===== src/rtl/mem_stage_ctrl_pkg.sv =====
// Shared definitions for the memory-stage controller.
// Holds the op_class and err encodings, the controller FSM state encoding,
// default bus widths and a small helper that classifies memory operations.
package mem_stage_ctrl_pkg;

    localparam int unsigned DefDataW      = 16;
    localparam int unsigned DefRegAw      = 3;
    localparam int unsigned DefRowD       = 8;
    localparam int unsigned DefTimeoutCyc = 64;

    typedef enum logic [1:0] {
        OpNop   = 2'b00,
        OpLoad  = 2'b01,
        OpStore = 2'b10,
        OpAlu   = 2'b11
    } op_class_e;

    typedef enum logic [1:0] {
        ErrOk      = 2'b00,
        ErrAddr    = 2'b01,
        ErrTimeout = 2'b10
    } err_e;

    typedef enum logic [3:0] {
        StIdle,
        StSetup,
        StFlush,
        StFlushWait,
        StReq,
        StWb,
        StRelease,
        StClrWait,
        StFin
    } state_e;

    // LOAD and STORE carry an address in op_result and are range checked.
    function automatic logic is_mem_op(op_class_e cls);
        return (cls == OpLoad) || (cls == OpStore);
    endfunction

endpackage


===== src/rtl/mem_stage_ctrl_if.sv =====
// Bundle of the execute-side operation handshake, the Data_Memory request /
// response signals and the register-file write-back port.
// master: the memory-stage controller. slave: execute stage, Data_Memory and
// register file as seen from the other side.
interface mem_stage_ctrl_if
    import mem_stage_ctrl_pkg::*;
#(
    parameter int unsigned DATA_W = DefDataW,
    parameter int unsigned REG_AW = DefRegAw
);

    // Execute stage -> controller
    logic              op_valid;
    op_class_e         op_class;
    logic [DATA_W-1:0] op_result;
    logic [DATA_W-1:0] op_store_data;
    logic [REG_AW-1:0] op_dest;
    logic              op_ready;

    // Controller <-> Data_Memory
    logic              memRead;
    logic              memWrite;
    logic              memReadWrite;
    logic [DATA_W-1:0] result;
    logic [DATA_W-1:0] rd2;
    logic              isALUFinished;
    logic [DATA_W-1:0] rdata;
    logic              rdata_flag;
    logic              fetchNextInst;

    // Write-back and completion
    logic              wb_en;
    logic [REG_AW-1:0] wb_addr;
    logic [DATA_W-1:0] wb_data;
    logic              done;
    err_e              err;

    modport master (
        input  op_valid, op_class, op_result, op_store_data, op_dest,
        output op_ready,
        output memRead, memWrite, memReadWrite, result, rd2, isALUFinished, fetchNextInst,
        input  rdata, rdata_flag,
        output wb_en, wb_addr, wb_data, done, err
    );

    modport slave (
        output op_valid, op_class, op_result, op_store_data, op_dest,
        input  op_ready,
        input  memRead, memWrite, memReadWrite, result, rd2, isALUFinished, fetchNextInst,
        output rdata, rdata_flag,
        input  wb_en, wb_addr, wb_data, done, err
    );

endinterface


===== src/rtl/mem_req_timer.sv =====
// Wait-state timer for the memory-stage controller.
// Ports: clk, rst (async, active high); clr zeroes the count; inc advances it;
// expired is high once TIMEOUT_CYC wait cycles (including the current one)
// have been spent.
module mem_req_timer #(
    parameter int unsigned TIMEOUT_CYC = 64
) (
    input  logic clk,
    input  logic rst,
    input  logic clr,
    input  logic inc,
    output logic expired
);

    localparam int unsigned CntW = 16;

    logic [CntW-1:0] cnt_q;

    always_ff @(posedge clk or posedge rst) begin
        if (rst) begin
            cnt_q <= '0;
        end else if (clr) begin
            cnt_q <= '0;
        end else if (inc) begin
            cnt_q <= cnt_q + CntW'(1);
        end
    end

    // Count starts at 0 on the first wait cycle, so the last allowed cycle
    // is TIMEOUT_CYC-1.
    assign expired = (cnt_q >= CntW'(TIMEOUT_CYC - 1));

endmodule


===== src/rtl/mem_stage_ctrl.sv =====
// Memory-stage controller: initiator side of the Data_Memory handshake.
// Ports: clk, rst (async, active high); bus (mem_stage_ctrl_if.master) carries
// the op_valid/op_ready operation handshake, the one-hot memory request with
// result/rd2 and the isALUFinished strobe, the rdata/rdata_flag response with
// the fetchNextInst release pulse, the register write-back port and done/err.
module mem_stage_ctrl
    import mem_stage_ctrl_pkg::*;
#(
    parameter int unsigned DATA_W      = DefDataW,
    parameter int unsigned ROW_D       = DefRowD,
    parameter int unsigned REG_AW      = DefRegAw,
    parameter int unsigned TIMEOUT_CYC = DefTimeoutCyc
) (
    input logic              clk,
    input logic              rst,
    mem_stage_ctrl_if.master bus
);

    state_e            state_q, state_d;
    op_class_e         cls_q;
    logic [DATA_W-1:0] result_q;
    logic [DATA_W-1:0] rd2_q;
    logic [REG_AW-1:0] dest_q;
    err_e              err_q, err_d;
    logic              capture;

    logic flag_meta_q, flag_sync_q;
    logic timer_clr, timer_inc, timer_expired;
    logic ctrl_active, wb_fire;

    // rdata_flag comes from another timing domain.
    always_ff @(posedge clk or posedge rst) begin
        if (rst) begin
            flag_meta_q <= 1'b0;
            flag_sync_q <= 1'b0;
        end else begin
            flag_meta_q <= bus.rdata_flag;
            flag_sync_q <= flag_meta_q;
        end
    end

    always_ff @(posedge clk or posedge rst) begin
        if (rst) begin
            state_q  <= StIdle;
            cls_q    <= OpNop;
            result_q <= '0;
            rd2_q    <= '0;
            dest_q   <= '0;
            err_q    <= ErrOk;
        end else begin
            state_q <= state_d;
            err_q   <= err_d;
            if (capture) begin
                cls_q    <= bus.op_class;
                result_q <= bus.op_result;
                rd2_q    <= bus.op_store_data;
                dest_q   <= bus.op_dest;
            end
        end
    end

    always_comb begin
        state_d   = state_q;
        err_d     = err_q;
        capture   = 1'b0;
        timer_inc = 1'b0;
        unique case (state_q)
            StIdle: begin
                if (bus.op_valid) begin
                    capture = 1'b1;
                    err_d   = ErrOk;
                    if (bus.op_class == OpNop) begin
                        state_d = StFin;
                    end else if (is_mem_op(bus.op_class) &&
                                 (bus.op_result >= DATA_W'(ROW_D))) begin
                        err_d   = ErrAddr;
                        state_d = StFin;
                    end else begin
                        state_d = StSetup;
                    end
                end
            end
            // A flag already up here is left over from an aborted operation.
            StSetup: state_d = flag_sync_q ? StFlush : StReq;
            StFlush: state_d = StFlushWait;
            StFlushWait: begin
                if (!flag_sync_q) begin
                    state_d = StReq;
                end else if (timer_expired) begin
                    err_d   = ErrTimeout;
                    state_d = StRelease;
                end else begin
                    timer_inc = 1'b1;
                end
            end
            StReq: begin
                if (flag_sync_q) begin
                    state_d = StWb;
                end else if (timer_expired) begin
                    err_d   = ErrTimeout;
                    state_d = StRelease;
                end else begin
                    timer_inc = 1'b1;
                end
            end
            StWb:      state_d = StRelease;
            StRelease: state_d = StClrWait;
            StClrWait: begin
                if (!flag_sync_q) begin
                    state_d = StFin;
                end else if (timer_expired) begin
                    // Memory never dropped its flag; give up rather than loop.
                    err_d   = ErrTimeout;
                    state_d = StFin;
                end else begin
                    timer_inc = 1'b1;
                end
            end
            StFin:   state_d = StIdle;
            default: state_d = StIdle;
        endcase
    end

    // Every wait state starts with a fresh count.
    assign timer_clr = (state_d != state_q);

    mem_req_timer #(
        .TIMEOUT_CYC(TIMEOUT_CYC)
    ) u_timer (
        .clk    (clk),
        .rst    (rst),
        .clr    (timer_clr),
        .inc    (timer_inc),
        .expired(timer_expired)
    );

    // Request controls and operands are held from SETUP through CLR_WAIT.
    assign ctrl_active = (state_q == StSetup)   || (state_q == StFlush) ||
                         (state_q == StFlushWait) || (state_q == StReq) ||
                         (state_q == StWb)      || (state_q == StRelease) ||
                         (state_q == StClrWait);

    assign bus.op_ready      = (state_q == StIdle);
    assign bus.memRead       = ctrl_active && (cls_q == OpLoad);
    assign bus.memWrite      = ctrl_active && (cls_q == OpStore);
    assign bus.memReadWrite  = ctrl_active && (cls_q == OpAlu);
    assign bus.result        = ctrl_active ? result_q : '0;
    assign bus.rd2           = ctrl_active ? rd2_q : '0;
    assign bus.isALUFinished = (state_q == StReq);
    assign bus.fetchNextInst = (state_q == StFlush) || (state_q == StRelease);

    // A store's response data carries nothing worth writing back.
    assign wb_fire     = (state_q == StWb) && (cls_q != OpStore);
    assign bus.wb_en   = wb_fire;
    assign bus.wb_addr = wb_fire ? dest_q : '0;
    assign bus.wb_data = wb_fire ? bus.rdata : '0;

    assign bus.done = (state_q == StFin);
    assign bus.err  = (state_q == StFin) ? err_q : ErrOk;

endmodule

===== src/flat_wrapper.sv =====
// flat-port wrapper written by rule: the top's interface ports become plain ports
module mem_stage_ctrl_flat import mem_stage_ctrl_pkg::*;
#(
    parameter int unsigned DATA_W      = DefDataW,
    parameter int unsigned ROW_D       = DefRowD,
    parameter int unsigned REG_AW      = DefRegAw,
    parameter int unsigned TIMEOUT_CYC = DefTimeoutCyc
)
  (clk, rst, bus_op_valid, bus_op_class, bus_op_result, bus_op_store_data, bus_op_dest, bus_op_ready, bus_memRead, bus_memWrite, bus_memReadWrite, bus_result, bus_rd2, bus_isALUFinished, bus_fetchNextInst, bus_rdata, bus_rdata_flag, bus_wb_en, bus_wb_addr, bus_wb_data, bus_done, bus_err);
  mem_stage_ctrl_if #(.DATA_W(DATA_W), .REG_AW(REG_AW)) bus_i ();
  input logic clk;
  input logic rst;
  input wire logic [$bits(bus_i.op_valid)-1:0] bus_op_valid;
  input wire logic [$bits(bus_i.op_class)-1:0] bus_op_class;
  input wire logic [$bits(bus_i.op_result)-1:0] bus_op_result;
  input wire logic [$bits(bus_i.op_store_data)-1:0] bus_op_store_data;
  input wire logic [$bits(bus_i.op_dest)-1:0] bus_op_dest;
  output wire logic [$bits(bus_i.op_ready)-1:0] bus_op_ready;
  output wire logic [$bits(bus_i.memRead)-1:0] bus_memRead;
  output wire logic [$bits(bus_i.memWrite)-1:0] bus_memWrite;
  output wire logic [$bits(bus_i.memReadWrite)-1:0] bus_memReadWrite;
  output wire logic [$bits(bus_i.result)-1:0] bus_result;
  output wire logic [$bits(bus_i.rd2)-1:0] bus_rd2;
  output wire logic [$bits(bus_i.isALUFinished)-1:0] bus_isALUFinished;
  output wire logic [$bits(bus_i.fetchNextInst)-1:0] bus_fetchNextInst;
  input wire logic [$bits(bus_i.rdata)-1:0] bus_rdata;
  input wire logic [$bits(bus_i.rdata_flag)-1:0] bus_rdata_flag;
  output wire logic [$bits(bus_i.wb_en)-1:0] bus_wb_en;
  output wire logic [$bits(bus_i.wb_addr)-1:0] bus_wb_addr;
  output wire logic [$bits(bus_i.wb_data)-1:0] bus_wb_data;
  output wire logic [$bits(bus_i.done)-1:0] bus_done;
  output wire logic [$bits(bus_i.err)-1:0] bus_err;
  assign bus_i.op_valid = bus_op_valid;
  assign bus_i.op_class = bus_op_class;
  assign bus_i.op_result = bus_op_result;
  assign bus_i.op_store_data = bus_op_store_data;
  assign bus_i.op_dest = bus_op_dest;
  assign bus_op_ready = bus_i.op_ready;
  assign bus_memRead = bus_i.memRead;
  assign bus_memWrite = bus_i.memWrite;
  assign bus_memReadWrite = bus_i.memReadWrite;
  assign bus_result = bus_i.result;
  assign bus_rd2 = bus_i.rd2;
  assign bus_isALUFinished = bus_i.isALUFinished;
  assign bus_fetchNextInst = bus_i.fetchNextInst;
  assign bus_i.rdata = bus_rdata;
  assign bus_i.rdata_flag = bus_rdata_flag;
  assign bus_wb_en = bus_i.wb_en;
  assign bus_wb_addr = bus_i.wb_addr;
  assign bus_wb_data = bus_i.wb_data;
  assign bus_done = bus_i.done;
  assign bus_err = bus_i.err;
  mem_stage_ctrl #(.DATA_W(DATA_W), .ROW_D(ROW_D), .REG_AW(REG_AW), .TIMEOUT_CYC(TIMEOUT_CYC)) u_core (.clk(clk), .rst(rst), .bus(bus_i));
endmodule

===== config.mk =====
export PLATFORM = asap7
export DESIGN_NAME = mem_stage_ctrl_flat
export DESIGN_NICKNAME = d
export VERILOG_FILES = /design/src/rtl/mem_stage_ctrl_pkg.sv /design/src/rtl/mem_stage_ctrl_if.sv /design/src/rtl/mem_req_timer.sv /design/src/rtl/mem_stage_ctrl.sv /design/src/flat_wrapper.sv
export SDC_FILE = /design/constraint.sdc
export NUM_CORES = 1
export LEC_CHECK = 0
export BUFFER_PORTS_ARGS = -buffer_cell BUFx3_ASAP7_75t_R
export CORE_AREA = 1 1 11.4 11.6
export CORNER = TC
export CTS_CLUSTER_SIZE = 24
export DETAILED_ROUTE_END_ITERATION = 8
export DIE_AREA = 0 0 12.4 12.6
export GPL_TIMING_DRIVEN = 0
export PLACE_DENSITY = 0.86
export SLEW_MARGIN = 20
export SYNTH_ARGS = -nofsm -noshare
export SYNTH_HDL_FRONTEND = slang
export SYNTH_SLANG_ARGS = --single-unit

===== constraint.sdc =====
# times in ps, capacitances in fF
create_clock -name clk -period 310 [get_ports clk]
set_input_delay 46.5 -clock clk [delete_from_list [all_inputs] [get_ports clk]]
set_output_delay 46.5 -clock clk [all_outputs]
set_load 0.5 [all_outputs]

# Word-level counts from Yosys, hierarchy flattened
# Index checks and enable logic that the tools add are counted.
[word_totals] in_bits=57 elab_cells=79 register_bits=61 output_inout_bits=61
[op_classes] n_eq_ne=18 reduce_logical=19 addsub=1 order_cmp=2 n_mux=30
[op_table] operator="$mux 16" count=5
[op_table] operator="$mux 4" count=8
[op_table] operator="$pmux 4 s8" count=1
[op_table] operator="$add 16x1->16 const B" count=1
[op_table] operator="$eq 4x3->1 const B" count=4
[op_table] operator="$ge 16x4->1 const B" count=1
[op_table] operator="$ge 16x6->1 const B" count=1
[op_table] operator="$mux 2" count=6
[op_table] operator="$eq 4x2->1 const B" count=2
[op_table] operator="$logic_or 1x1->1" count=8
[op_table] operator="$eq 2x2->1 const B" count=3
[op_table] operator="$mux 1" count=6
[op_table] operator="$mux 3" count=2
[op_table] operator="$ne 2x2->1 const B" count=3
[op_table] operator="$pmux 2 s3" count=1
[op_table] operator="$logic_and 1x1->1" count=5
[op_table] operator="$eq 2x1->1 const B" count=2
[op_table] operator="$eq 4x1->1 const B" count=1
[op_table] operator="$eq 4x4->1 const B" count=1
[op_table] operator="$logic_not 4->1" count=1
[op_table] operator="$ne 4x4->1" count=1
[op_table] operator="$reduce_and 4->1" count=1
[op_table] operator="$reduce_bool 3->1" count=1
[op_table] operator="$logic_not 2->1" count=1
[op_table] operator="other kinds (4)" count=4

# Longest topological paths before layout
# Gate-level depths: netlist of run 1.
[logic_depth] depth_word=9 ltp_mapped=9 ltp_nobuf=6

# Cells and area by module
# Synthesis of run 1 repeated with hierarchy kept, for this count alone.
[unflattened] cells_unflattened=336 hier_area_um2=48.012
[by_module_without_submodules] module="mem_stage_ctrl" cells_each=261 n_inst=1 seq_area_each_um2=17.059 area_per_inst_um2=36.086
[by_module_without_submodules] module="mem_req_timer" cells_each=75 n_inst=1 seq_area_each_um2=6.065 area_per_inst_um2=11.926

# Worst setup path after synthesis of run 1
# OpenSTA, ideal clock, no wires.
[synth_timing] path_kind="reg-to-reg" start="register u_core.u_timer.cnt_q[2]" end="register u_core.u_timer.cnt_q[15]" t_arrival_ps=306.4 setup_ps=21.7 path_stages_with_launch=9 period_less_slack_ps=328.1 n_path_buf=2 setup_slack_ps=-18.1 required_ps=288.3 cell_sequence="DFFASRHQNx1 OR4x1 OR2x2 AND5x2 AO221x1 BUFx6f XNOR2x1 BUFx6f AND4x2"
[synth_via] elab_chain_len=6
[synth_rtl] element="from (decl)" line="mem_req_timer.sv:17" text="logic [CntW-1:0] cnt_q;"
[synth_rtl] element="from (signal assigned)" line="mem_req_timer.sv:25" text="cnt_q <= cnt_q + CntW'(1);"
[synth_rtl] element="$ge 16x6->1 (*)" line="mem_req_timer.sv:31" text="assign expired = (cnt_q >= CntW'(TIMEOUT_CYC - 1));"
[synth_rtl] element="$mux 4 (on tied branches)" line="mem_stage_ctrl.sv:111, mem_stage_ctrl.sv:89, mem_stage_ctrl.sv:99"
[synth_rtl] element="$mux 4 (on tied branches)" line="mem_stage_ctrl.sv:109, mem_stage_ctrl.sv:87, mem_stage_ctrl.sv:97"
[synth_rtl] element="$pmux 4 s8 (*)" line="mem_stage_ctrl.sv:67" text="unique case (state_q)"
[synth_rtl] element="net u_core.state_d[1]" line="mem_stage_ctrl.sv:19" text="state_e state_q, state_d;"
[synth_rtl] element="$ne 4x4->1 (*)" line="mem_stage_ctrl.sv:125" text="assign timer_clr = (state_d != state_q);"
[synth_rtl] element="$mux 16 or $reduce_bool 2->1 (tied branches)"
# The timed path passes the listed nets; every way through them passes the cells marked *. The select of a mux whose other input is x is not followed.
# A chain may end at the register's enable or synchronous reset.

# Worst setup path in the final report of run 1
[layout_timing] start="register u_core.state_q[1]" end="output bus_wb_data[13]"
[layout_via] elab_chain_len=3
[layout_rtl] element="from (decl)" line="mem_stage_ctrl.sv:19"
[layout_rtl] element="from (signal assigned)" line="mem_stage_ctrl.sv:44" text="state_q <= StIdle;"
[layout_rtl] element="from (signal assigned)" line="mem_stage_ctrl.sv:51" text="state_q <= state_d;"
[layout_rtl] element="$eq 4x3->1" line="mem_stage_ctrl.sv:153" text="assign wb_fire = (state_q == StWb) && (cls_q != OpStore);"
[layout_rtl] element="$logic_and 1x1->1" line="mem_stage_ctrl.sv:153"
[layout_rtl] element="$mux 16" line="mem_stage_ctrl.sv:156" text="assign bus.wb_data = wb_fire ? bus.rdata : '0;"
[layout_rtl] element="to (decl)" line="flat_wrapper.sv:30" text="output wire logic [$bits(bus_i.wb_data)-1:0] bus_wb_data;"
# No other way between the ends.

==> results of run 1 <==
final timing paths:
kind	from	to	slack, ps	cells after the start
worst max-delay path	u_core.state_q[1]	bus_wb_data[13]	-28	7
worst min-delay path	rst	u_core.u_timer.cnt_q[15]	11	3
worst max register to register	u_core.state_q[1]	u_core.u_timer.cnt_q[2]	-22	8
worst min register to register	u_core.flag_meta_q	u_core.flag_sync_q	46	1
max in group asynchronous	rst	u_core.result_q[5]	195	5
min in group clk	bus_rdata_flag	u_core.flag_meta_q	12	3
registers in the layout, summed over array words and instances (netlist names):
signal / flops
u_core.result_q: 16
u_core.flag_sync_q: 1
u_core.err_q: 2
u_core.state_q: 4
u_core.u_timer.cnt_q: 16
u_core.rd2_q: 16
u_core.flag_meta_q: 1
u_core.dest_q: 3
u_core.cls_q: 2
repair_timing:
| action | in CTS | in global routing |
|---|---|---|
| setup buffers | 21 | 3 |
| hold buffers | 38 | 2 |
| cloned | 4 | 2 |
| pin swaps | 5 | 1 |
| resized for setup | 19 | 4 |
| endpoints found under the hold margin | 54 | 2 |
| endpoints found under the setup margin | 80 | 73 |
report_power, final:
part	total (uW)	internal [uW]	switching [uW]
clock network	165	80.4	84.1
registers	383	322	61.4
logic	881	507	374
per-layer routing:
| layer | up-vias | wire length [um] | global-route usage, % |
|---|---|---|---|
| M6 | 0 | 3 | 0 |
| M5 | 2 | 65 | 4.215 |
| M1 | 1602 | - | - |
| M2 | 2265 | 393 | 19.87 |
| M4 | 80 | 135 | 2.435 |
| M3 | 333 | 630 | 20.15 |
| M7 | - | 0 | 0 |
through the flow:
step	utilization [%]	instance area, um2	power (uW)
after floorplan	-	53.28	899.6
after global placement	61.71	65.64	1160
after detailed placement	62.27	66.24	1171
after CTS	68.76	73.15	1408
after global routing	69.46	73.89	1483
final	69.46	73.89	1429
worst reg2reg max path, stage delays in order (launching register included):
cell	delay, ps
DFFASRHQNx1_ASAP7_75t_R	70
BUFx10_ASAP7_75t_R	31
BUFx3_ASAP7_75t_R	22
OA211x2_ASAP7_75t_R	39
OA21x2_ASAP7_75t_R	24
AO221x1_ASAP7_75t_R	37
XNOR2x1_ASAP7_75t_R	27
BUFx3_ASAP7_75t_R	30
AND4x2_ASAP7_75t_R	35
cells by family (layout without fill, tap and decap cells):
group / Yosys count / after routing / synth area share (%)
buf+inv: 44 / 246 / 6.304
compound gates: 66 / 67 / 14.22
other cells: 1 / 61 / 0.08636
xor+xnor: 15 / 15 / 4.778
simple gates: 154 / 154 / 28.70
fa+ha+maj: 1 / 1 / 0.2591
flops: 61 / 61 / 45.65
synthesized netlist by cell type (4+ instances only):
cell / count
AND2x2_ASAP7_75t_R: 24
AND3x1_ASAP7_75t_R: 9
AND4x2_ASAP7_75t_R: 16
AO21x1_ASAP7_75t_R: 9
BUFx2_ASAP7_75t_R: 13
BUFx6f_ASAP7_75t_R: 4
DFFASRHQNx1_ASAP7_75t_R: 61
INVx1_ASAP7_75t_R: 20
NAND2x1_ASAP7_75t_R: 38
NOR2x1_ASAP7_75t_R: 39
OA21x2_ASAP7_75t_R: 39
OAI21x1_ASAP7_75t_R: 6
OR3x1_ASAP7_75t_R: 9
OR4x1_ASAP7_75t_R: 6
XNOR2x2_ASAP7_75t_R: 5
XOR2x2_ASAP7_75t_R: 9
area by class of cell:
class                   count  share of cell area (%)
tie cells                  61                   3.611
repair buffers            187                   21.96
flip-flops and latches     61                   31.29
clock inverters             2                  0.2170
well taps                  76                   2.999
multi-input cells         237                   33.21
inverters                  21                   1.302
plain buffers              22                   3.433
clock buffers              14                   1.973
==> summary by stage, run 1 <==
Routing
The total routed wirelength is 1228 um. After detailed routing, the average wire length per cell comes to roughly 1.8 um. The detail route stage leaves a number of antenna-violating nets equal to 0.

For this block, the via count after detailed routing is between 4,000 and 5,000. The violation count after the first detailed-route iteration is between 60 and 70. For this run, the detailed router's first-pass iteration total came to 2. After detailed routing, the number of remaining DRC violations is 0. Dividing the detail-routed via count by the number of cells gives 6.288.

Clock tree
The clock passes through at most 2 buffers. The H-tree was split into 3 levels. The source-to-sink clock delay at the later pin of the worst-skew pair is roughly 64 ps. The clock drives 61 sinks. The clock tree from TritonCTS is done. CTS placed an instance of BUFx2_ASAP7_75t_R at the clock tree root. Buffers inserted during clock tree synthesis total 9.

The clock-pin slew on the worst setup and hold paths is 31 ps.

STA
The number of setup violations in the final report is 71. Setup repair after global routing could not meet its margin everywhere. The worst setup slack after layout is -28.00 ps. Final hold analysis gives a worst-case slack of 11.25 ps. The number of hold violations in the final report is 0.

The relative slew slack is between 70% and 80%. The worst-case clock skew is approximately 5.6 ps. Counting I/O delays and the setup requirement, the final critical path takes about 340 ps. The total negative setup slack is -1186 ps.

The actual transition at the worst max-transition pin is between 80 and 90 ps. The timing-limited maximum frequency is roughly 3000 MHz. The post-route clock period utilization is 109.0%. The number of max-slew violations in the final report is 0.

Die
The die is 12.40 um wide. The initial core utilization is between 40% and 50%. After floorplanning, the core was sized to cover about 110 um2. The floorplan die height is 12.60 um. During I/O placement, the number of pins put on the boundary was between 100 and 150.

The floorplan step defined a die boundary enclosing 156.2 um2. The number of core rows is 38.

Logic synthesis
The count of synthesis-stage warnings from yosys is 1. The post-synthesis instance area is about 51 um2. Summing the sequential cell areas from Yosys gives between 40 and 50% of the chip area.

The fraction of synthesis flops using an asynchronous set or reset pin is 100.0%. Counting flops and latches in the post-synthesis netlist gives 61. The biggest area contributor in the post-synthesis netlist is DFFASRHQNx1_ASAP7_75t_R. A synthesized cell averages ~0.15 um2.

By area the synthesized netlist is led by DFFASRHQNx1_ASAP7_75t_R (46%), OA21x2_ASAP7_75t_R (7.9%), NOR2x1_ASAP7_75t_R (6.7%). Counting every instance in the synthesized netlist gives around 340. The number of distinct library cells after synthesis is 40. The prevailing post-synth register cell is DFFASRHQNx1_ASAP7_75t_R.

The area share of the largest cell type after synthesis is a little under half.

Finish
0 antenna diodes ended up in the layout. The library cell used most frequently in the layout, excluding fill and tap cells, is BUFx3_ASAP7_75t_R. In the layout the commonest cells are BUFx3_ASAP7_75t_R (146), DFFASRHQNx1_ASAP7_75t_R (61), TIEHIx1_ASAP7_75t_R (61), BUFx2_ASAP7_75t_R (59), OA21x2_ASAP7_75t_R (39). The final instance count without filler cells is around 680. The area taken by flip-flops and latches is between 20 and 25 um2. The number of nets in the finished design is between 600 and 700. The filler cells instantiated in the layout total around 500. Summing all multi-input logic gate instances after layout gives 24.54 um2. Compared with the post-synthesis result, the final layout area differs by 45.88%.

The post-route netlist has between 50% and 60% of its cells at a drive strength greater than 1.

Worst setup path
The cell with the biggest individual delay on the critical path is DFFASRHQNx1_ASAP7_75t_R. The critical path is of the register to output port type. The critical path startpoint category is a register. The largest single stage delay on the critical path is ~68 ps. STA classifies the critical path endpoint as an output port. Together, buffers and inverters on the worst path number 3. STA puts the critical path data arrival time at about 300 ps.

In this run the worst path has a maximum fanout of 10. The cell family with the largest share of critical-path delay is buffers and inverters. Data on the critical path is required at its endpoint by around 260 ps. Walking the worst path, the cells encountered are BUFx10 -> NAND2x1 -> OR3x1 -> AOI21x1 -> BUFx6f -> AND2x2 -> BUFx3.

Pwr
The worst IR drop on VDD is about 9 mV. The analysis attributes to cell leakage a power of between 0.06 and 0.07 uW. The power per cell area is approximately 19,000 nW/um2.

Placed design
The congestion estimate from routability-driven global placement came to between 0.5 and 0.6. In this run the tool buffered the top-level ports with between 100 and 150 buffer cells. Once placement completed, the tool counted placed cells totaling approximately 600. The post-DP HPWL is 882.5 um.

The worst setup slack after placement is -36.25 ps.

GRT
The number of global-route vias before repair is about 4,200. The combined global-route utilization of all metal layers is 9.544%. The pin count of the biggest net entering global routing is 24.

The global-route wire length before repair is between 1500 and 2000 um. The total overflow left after global routing is 0.

Run
The max-cap check violation count is 0.

Worst hold path
The tightest min-delay check is of the input pin to asynchronous set/reset pin type.

Run status
The flow ran to the end, but the final reports show violations. The checks that failed: setup timing.
(Power assumes the default switching activity.)
==> inputs of run 2 (changes only) <==
- CORE_AREA: 1 1 11.4 11.6 -> 1 1 11.3 11.5
- CTS_BUF_LIST: default -> BUFx8_ASAP7_75t_R
- DIE_AREA: 0 0 12.4 12.6 -> 0 0 12.3 12.5
- PLACE_DENSITY: 0.86 -> 0.88
==> summary by stage, run 2 (same netlist as run 1, synthesis figures left out) <==
Run status
The run finished, with violations left. The final reports fail on setup timing.

Clock tree
The clock root buffer master is BUFx8_ASAP7_75t_R. The total clock sinks is 61 (unchanged). The clock-pin slew on the worst setup and hold paths is 14 ps (-17 ps). The buffer depth of the longest clock path is 2 (unchanged).

The number of CTS-inserted buffers is 9 (unchanged). The source-to-sink clock delay at the later pin of the worst-skew pair is 52 ps (-11 ps). The clock tree from TritonCTS is done.

The CTS H-tree depth is 3 (unchanged).

Worst setup path
The type of the worst setup path is register to output port. The critical path startpoint category is a register. The nature of the critical path endpoint is an output port. The setup slack on the worst flop-to-flop path was -13 ps (+9 ps). The endpoint arrival time on the critical path is 277 ps (-14 ps).

The number of cells on the worst reg-to-reg path is 8 (unchanged). The capture instance of the worst register-to-register path is u_core.u_timer.cnt_q[9]. The required time at the worst-slack endpoint is 264 ps (about the same). The beginning of the worst register-to-register path is u_core.state_q[1]. The critical-path maximum fanout is 7 (-3).

Finish
The layout overhead on the synthesized area is 42.92%. The library cell used most frequently in the layout, excluding fill and tap cells, is BUFx3_ASAP7_75t_R. The number of nets in the finished design was 618 (-5.9%). Leaving out fill and tap cells, the most frequent cells in the layout are BUFx3_ASAP7_75t_R (143), DFFASRHQNx1_ASAP7_75t_R (61), TIEHIx1_ASAP7_75t_R (61), OA21x2_ASAP7_75t_R (39), NOR2x1_ASAP7_75t_R (39). In the final layout, the registers with the most flip-flops are u_core.rd2_q x16, u_core.result_q x16, u_core.u_timer.cnt_q x16. The count of antenna diodes in the layout was 0 (unchanged). The post-layout utilization of the core is 68.77% (-0.70 points). The fraction of final layout cells with drive strength greater than 1 is 52.74% (-3.1 points). The final instance count without filler cells was 641 (-5.9%). The final design instance area without fill is 72.39 um2 (-2.0%).

Pwr
The leakage power is 0.06337 uW (about the same). The power per cell area is 20,770 nW/um2 (+7.4%). The post-layout total power came to 1504 uW (+5.2%). The worst IR drop on VDD came to 9.758 mV (+7.9%).

STA
The worst setup slack after layout is -13.58 ps (+14.42 ps). The number of setup violations in the final report is 65 (-8.5%). The actual transition at the worst max-transition pin is 101.5 ps (+11.66 ps).

The final-layout worst hold slack is 9.938 ps (-1.311 ps). The timing-limited maximum frequency was 3090 MHz (+4.5%). The worst-case clock skew came to 2.964 ps (-2.686 ps). Setup repair after global routing could not meet its margin everywhere. The number of max-slew violations in the final report is 0 (unchanged). The post-route clock period utilization is 104.4% (-4.7 points). The final critical path time including I/O delays and setup is 323.6 ps (-14.42 ps). The number of hold violations in the final report is 0 (unchanged). The relative slew slack was 68.29% (-3.6 points).

Routing
The number of DRC violations after detailed routing was 0 (unchanged). The average vias per placed instance came to 6.314 (+0.41%). The first-pass iteration count of the detailed router is 4 (+2). The average wire per standard cell is 1.849 um (+2.5%). The total vias in the final route is 4,047 (-5.5%). The total routed wirelength is 1185 um (-3.5%). The violation count after the first detailed-route iteration is 88 (+33%).

The post-route antenna net violation count is 0 (unchanged).

Die
The width of the chip is 12.30 um (-0.81%). The initial core utilization is 48.12% (+0.50 points). The I/O pin total is 118 (unchanged).

The die area is 153.8 um2 (-1.6%). The total core area was 105.3 um2 (-1.0%). The number of core rows is 38 (unchanged). The floorplan die height is 12.50 um (-0.79%).

Run
The max-cap check violation count was 0 (unchanged).

GRT
The combined global-route utilization of all metal layers was 9.455% (-0.089 points). The pin count of the biggest net entering global routing is 25 (+4.2%). The global-route wire length before repair was 1855 um (-5.4%). The leftover overflow at the end of global routing came to 0 (unchanged). The number of global-route vias before repair is 3,896 (-6.1%).

Placed design
The instance count after placement with tap cells included is 596 (unchanged). The count of buffers inserted at the top-level ports is 116 (unchanged). The weighted congestion reported at the end of routability-driven placement came to 0.5264 (+0.44%). The placed cell area came to 66.24 um2 (unchanged). The post-DP HPWL is 878.1 um (-0.50%).

Worst hold path
The min-delay analysis places its worst path in the category input pin to asynchronous set/reset pin.
-- run 2: cell types whose count changed in the layout (fill, tap and decap cells not counted), moves of 2 or more --
cell                 delta
AND2x2_ASAP7_75t_R      -5
AND2x4_ASAP7_75t_R      +5
BUFx6f_ASAP7_75t_R      +3
NAND2x2_ASAP7_75t_R     +2
BUFx3_ASAP7_75t_R       -3
BUFx8_ASAP7_75t_R       +9
BUFx2_ASAP7_75t_R      -50
INVx1_ASAP7_75t_R       +2
NAND2x1_ASAP7_75t_R     -2
-- run 2: metal layers --
metal / track usage [%] / vias to the layer above / wire length [um]
M2: 20.76 / 2125 / 391
M6: 0 / 0 / 0
M7: 0 / - / 0
M3: 19.03 / 315 / 580
M5: 4.320 / 0 / 73
M4: 2.304 / 86 / 138
M1: - / 1521 / -
-- run 2: layout make-up --
type / count / area, um2
plain buffers: 22 / 2.508
clock buffers: 12 / 2.100
clock inverters: 3 / 0.1458
fillers: 463 / 32.88
inverters: 21 / 0.9623
multi-input cells: 236 / 24.77
flip-flops and latches: 61 / 23.12
well taps: 76 / 2.216
tie cells: 61 / 2.668
repair buffers: 149 / 13.89
-- run 2: repair_timing --
item,4_1_cts,5_1_grt
gates resized for setup,24,12
setup endpoints to repair,78,81
setup buffers,22,2
gates cloned,6,0
pin swaps,13,16
hold buffers,1,0
endpoints found under the hold margin,1,0
-- run 2: stage by stage --
step / setup TNS, ps / setup slack [ps]
after floorplan: -165.3 / -18.12
after global placement: -434.1 / -35.60
after detailed placement: -477.3 / -38.19
after CTS: -422.9 / -13.97
after global routing: -1051 / -22.86
final: -480.5 / -13.58
-- run 2: worst max-delay path by stage --
stage	startpoint	to	slack (ps)	cells past startpoint
6_report	u_core.state_q[1]	bus_wb_data[12]	-14	7
5_1_grt	u_core.state_q[1]	bus_wb_data[12]	-23	7
4_1_cts	u_core.state_q[1]	bus_wb_data[13]	-14	7
3_5_place_dp	u_core.u_timer.cnt_q[2]	u_core.u_timer.cnt_q[8]	-38	8
3_3_place_gp	u_core.u_timer.cnt_q[2]	u_core.u_timer.cnt_q[9]	-36	8
2_1_floorplan	u_core.u_timer.cnt_q[2]	u_core.u_timer.cnt_q[15]	-18	8
-- run 2: where the power goes --
part,internal (uW),switching [uW]
Sequential,325,60.7
Combinational,526,377
Clock,132,82.7
-- run 2: critical path, stage by stage, from the launching register on --
cell                     delay (ps)
DFFASRHQNx1_ASAP7_75t_R          62
BUFx10_ASAP7_75t_R               29
NAND2x2_ASAP7_75t_R               9
OR3x1_ASAP7_75t_R                31
AOI21x1_ASAP7_75t_R              25
BUFx3_ASAP7_75t_R                30
AND2x2_ASAP7_75t_R               22
BUFx3_ASAP7_75t_R                15
==> inputs of run 3 (changes only) <==
- CORE_AREA: 1 1 11.3 11.5 -> 1 1 12.5 10.4
- DIE_AREA: 0 0 12.3 12.5 -> 0 0 13.5 11.4
==> summary by stage, run 3 (same netlist as run 1, synthesis figures left out) <==
Run status
The run finished, with violations left. The final reports fail on setup timing.

Die
The initial core utilization is 48.20% (+0.080 points). The number of core rows is 34 (-11%). The width of the chip came to 13.50 um (+9.8%).

The I/O pin total is 118 (unchanged). The die area is 153.9 um2 (about the same). The total core area is 105.1 um2 (-0.17%). The floorplan die height came to 11.40 um (-8.8%).

Routing
The first-pass iteration count of the detailed router came to 4 (unchanged). The average vias per placed instance was 6.472 (+2.5%). The violation count after the first detailed-route iteration is 113 (+28%). The M4 layer wire length in the routed design was 145 um (+5.1%). The post-route antenna net violation count is 0 (unchanged). The total routed wirelength came to 1165 um (-1.7%). The number of DRC violations after detailed routing is 0 (unchanged).

The total vias in the final route was 4,090 (+1.1%). The routed length on M2 came to 406 um (+3.8%). The wire length on M3 is 563 um (-2.9%). The average wire per standard cell is 1.843 um (-0.29%).

STA
Setup repair after global routing could not meet its margin everywhere. The timing-limited maximum frequency is 3132 MHz (+1.4%). The number of hold violations in the final report is 0 (unchanged). The post-route clock period utilization is 103.0% (-1.4 points).

The final-layout worst hold slack is 10.52 ps (+0.5853 ps). The relative slew slack was 63.78% (-4.5 points). The total negative setup slack is -412.0 ps (+68.42 ps). The worst setup slack after layout is -9.235 ps (+4.347 ps). The actual transition at the worst max-transition pin is 115.9 ps (+14.44 ps).

The number of setup violations in the final report is 65 (unchanged). The worst-case clock skew is 2.601 ps (-0.3628 ps). The number of max-slew violations in the final report is 0 (unchanged).

The final critical path time including I/O delays and setup is 319.2 ps (-4.347 ps).

Worst setup path
The type of the worst setup path is register to output port. The critical path startpoint category is a register. The endpoint arrival time on the critical path is 273 ps (-4 ps). The most critical setup path has its startpoint at u_core.state_q[1]. STA classifies the critical path endpoint as an output port. The required time at the worst-slack endpoint is 264 ps (about the same). The number of cells on the worst reg-to-reg path is 7 (-1).

The capture instance of the worst register-to-register path is u_core.u_timer.cnt_q[10]. The setup slack on the worst flop-to-flop path is -8 ps (+5 ps). The startpoint identified for the worst register-to-register timing path is u_core.u_timer.cnt_q[4].

The critical-path maximum fanout is 10 (+3).

Pwr
The leakage power came to 0.06104 uW (-3.7%). The worst IR drop on VDD came to 5.675 mV (-42%). The power per cell area came to 20,380 nW/um2 (-1.9%). The post-layout total power is 1448 uW (-3.7%).

Clock tree
The source-to-sink clock delay at the later pin of the worst-skew pair is 53 ps (about the same). Clock tree synthesis selected as its root buffer the cell BUFx8_ASAP7_75t_R. The CTS H-tree depth is 3 (unchanged).

TritonCTS built the clock tree. The number of CTS-inserted buffers was 9 (unchanged). The buffer depth of the longest clock path is 2 (unchanged).

The clock-pin slew on the worst setup and hold paths is 14 ps (about the same). The total clock sinks is 61 (unchanged).

Finish
The most common library cell in the layout ignoring fill and taps is BUFx3_ASAP7_75t_R. The layout overhead on the synthesized area is 40.24%. The final design instance area without fill was 71.03 um2 (-1.9%).

Leaving out fill and tap cells, the most frequent cells in the layout are BUFx3_ASAP7_75t_R (148), DFFASRHQNx1_ASAP7_75t_R (61), TIEHIx1_ASAP7_75t_R (61), OA21x2_ASAP7_75t_R (39), NOR2x1_ASAP7_75t_R (37). The fraction of final layout cells with drive strength greater than 1 is 52.84% (+0.094 points). The total of fill cells in the finished design is 520 (+12%). The number of nets in the finished design came to 616 (-0.32%). The count of antenna diodes in the layout came to 0 (unchanged). The largest registers in the layout are u_core.rd2_q x16, u_core.result_q x16, u_core.u_timer.cnt_q x16.

The final instance count without filler cells came to 632 (-1.4%).

GRT
The leftover overflow at the end of global routing is 0 (unchanged). The combined global-route utilization of all metal layers is 9.350% (-0.11 points). The number of global-route vias before repair was 3,871 (-0.64%). The global-route wire length before repair is 1862 um (+0.38%). The pin count of the biggest net entering global routing was 26 (+4.0%).

Worst hold path
The worst hold path was traced through 2 stages. The worst hold path belongs to the class input pin to register. The path with the worst hold slack has its endpoint at u_core.flag_meta_q. The worst min-delay path startpoint is bus_rdata_flag.

Run
The max-cap check violation count was 0 (unchanged).

Placed design
The post-DP HPWL was 874.6 um (-0.40%). The count of buffers inserted at the top-level ports came to 116 (unchanged). The instance count after placement with tap cells included is 588 (-1.3%). The weighted congestion reported at the end of routability-driven placement came to 0.6025 (+14%).

The placed cell area came to 65.92 um2 (-0.48%).
-- run 3: changes by cell type in the layout (fill, tap and decap cells not counted), sizes merged --
cell,delta
BUF,-4
INV,+3
-- run 3: how the worst max path moves through the flow --
stage                                           to  slack [ps]  cells past startpoint
after floorplan           u_core.u_timer.cnt_q[15]         -18                      8
after global placement     u_core.u_timer.cnt_q[6]         -37                      8
after detailed placement   u_core.u_timer.cnt_q[4]         -40                      8
after CTS                           bus_result[11]         -12                      6
after global routing                bus_wb_addr[1]         -21                      7
final                              bus_wb_data[15]          -9                      7
-- run 3: layer usage --
layer	global-route usage (%)	vias up	share of wire (%)
M7	0	-	0
M6	0	0	0
M5	3.220	0	4.2
M4	3.646	64	12
M3	17.83	320	48
M2	21.48	2188	35
M1	-	1518	-
-- run 3: timing repair --
item | 4_1_cts | 5_1_grt
resized for setup | 14 | 7
setup buffers | 22 | 4
hold buffers | 1 | 0
pin swaps | 22 | 11
endpoints found under the hold margin | 1 | 0
gates cloned | 2 | 0
setup endpoints to repair | 66 | 70
-- run 3: final cells by class --
| cell class | instances | area (um2) | area share [%] |
|---|---|---|---|
| Buffer | 22 | 2.420 | 3.407 |
| Clock inverter | 6 | 0.3645 | 0.5131 |
| Tie cell | 61 | 2.668 | 3.756 |
| Tap cell | 68 | 1.983 | 2.791 |
| Sequential cell | 61 | 23.12 | 32.55 |
| Multi-Input combinational cell | 236 | 24.54 | 34.54 |
| Timing Repair Buffer | 147 | 13.22 | 18.62 |
| Inverter | 21 | 0.9623 | 1.355 |
| Clock buffer | 10 | 1.750 | 2.463 |
-- run 3: critical path: stages (launching register included) --
cell and delay, ps:
DFFASRHQNx1_ASAP7_75t_R 63, BUFx10_ASAP7_75t_R 30, NAND2x2_ASAP7_75t_R 10, OR3x1_ASAP7_75t_R 32, AOI21x1_ASAP7_75t_R 17, BUFx3_ASAP7_75t_R 28
AND2x2_ASAP7_75t_R 23, BUFx3_ASAP7_75t_R 16
-- run 3: power breakdown --
group          leakage (uW)  total, uW  internal [uW]  switching [uW]
Sequential           0.0108        388            325            63.6
Combinational        0.0476        856            488             367
Clock               0.00272        204            114            89.3
-- run 3: stage by stage --
step	util, %	setup slack (ps)
2_1_floorplan	-	-18.12
3_3_place_gp	62.24	-37.25
3_5_place_dp	62.72	-39.56
4_1_cts	67.00	-11.84
5_1_grt	67.59	-20.56
6_report	67.59	-9.235
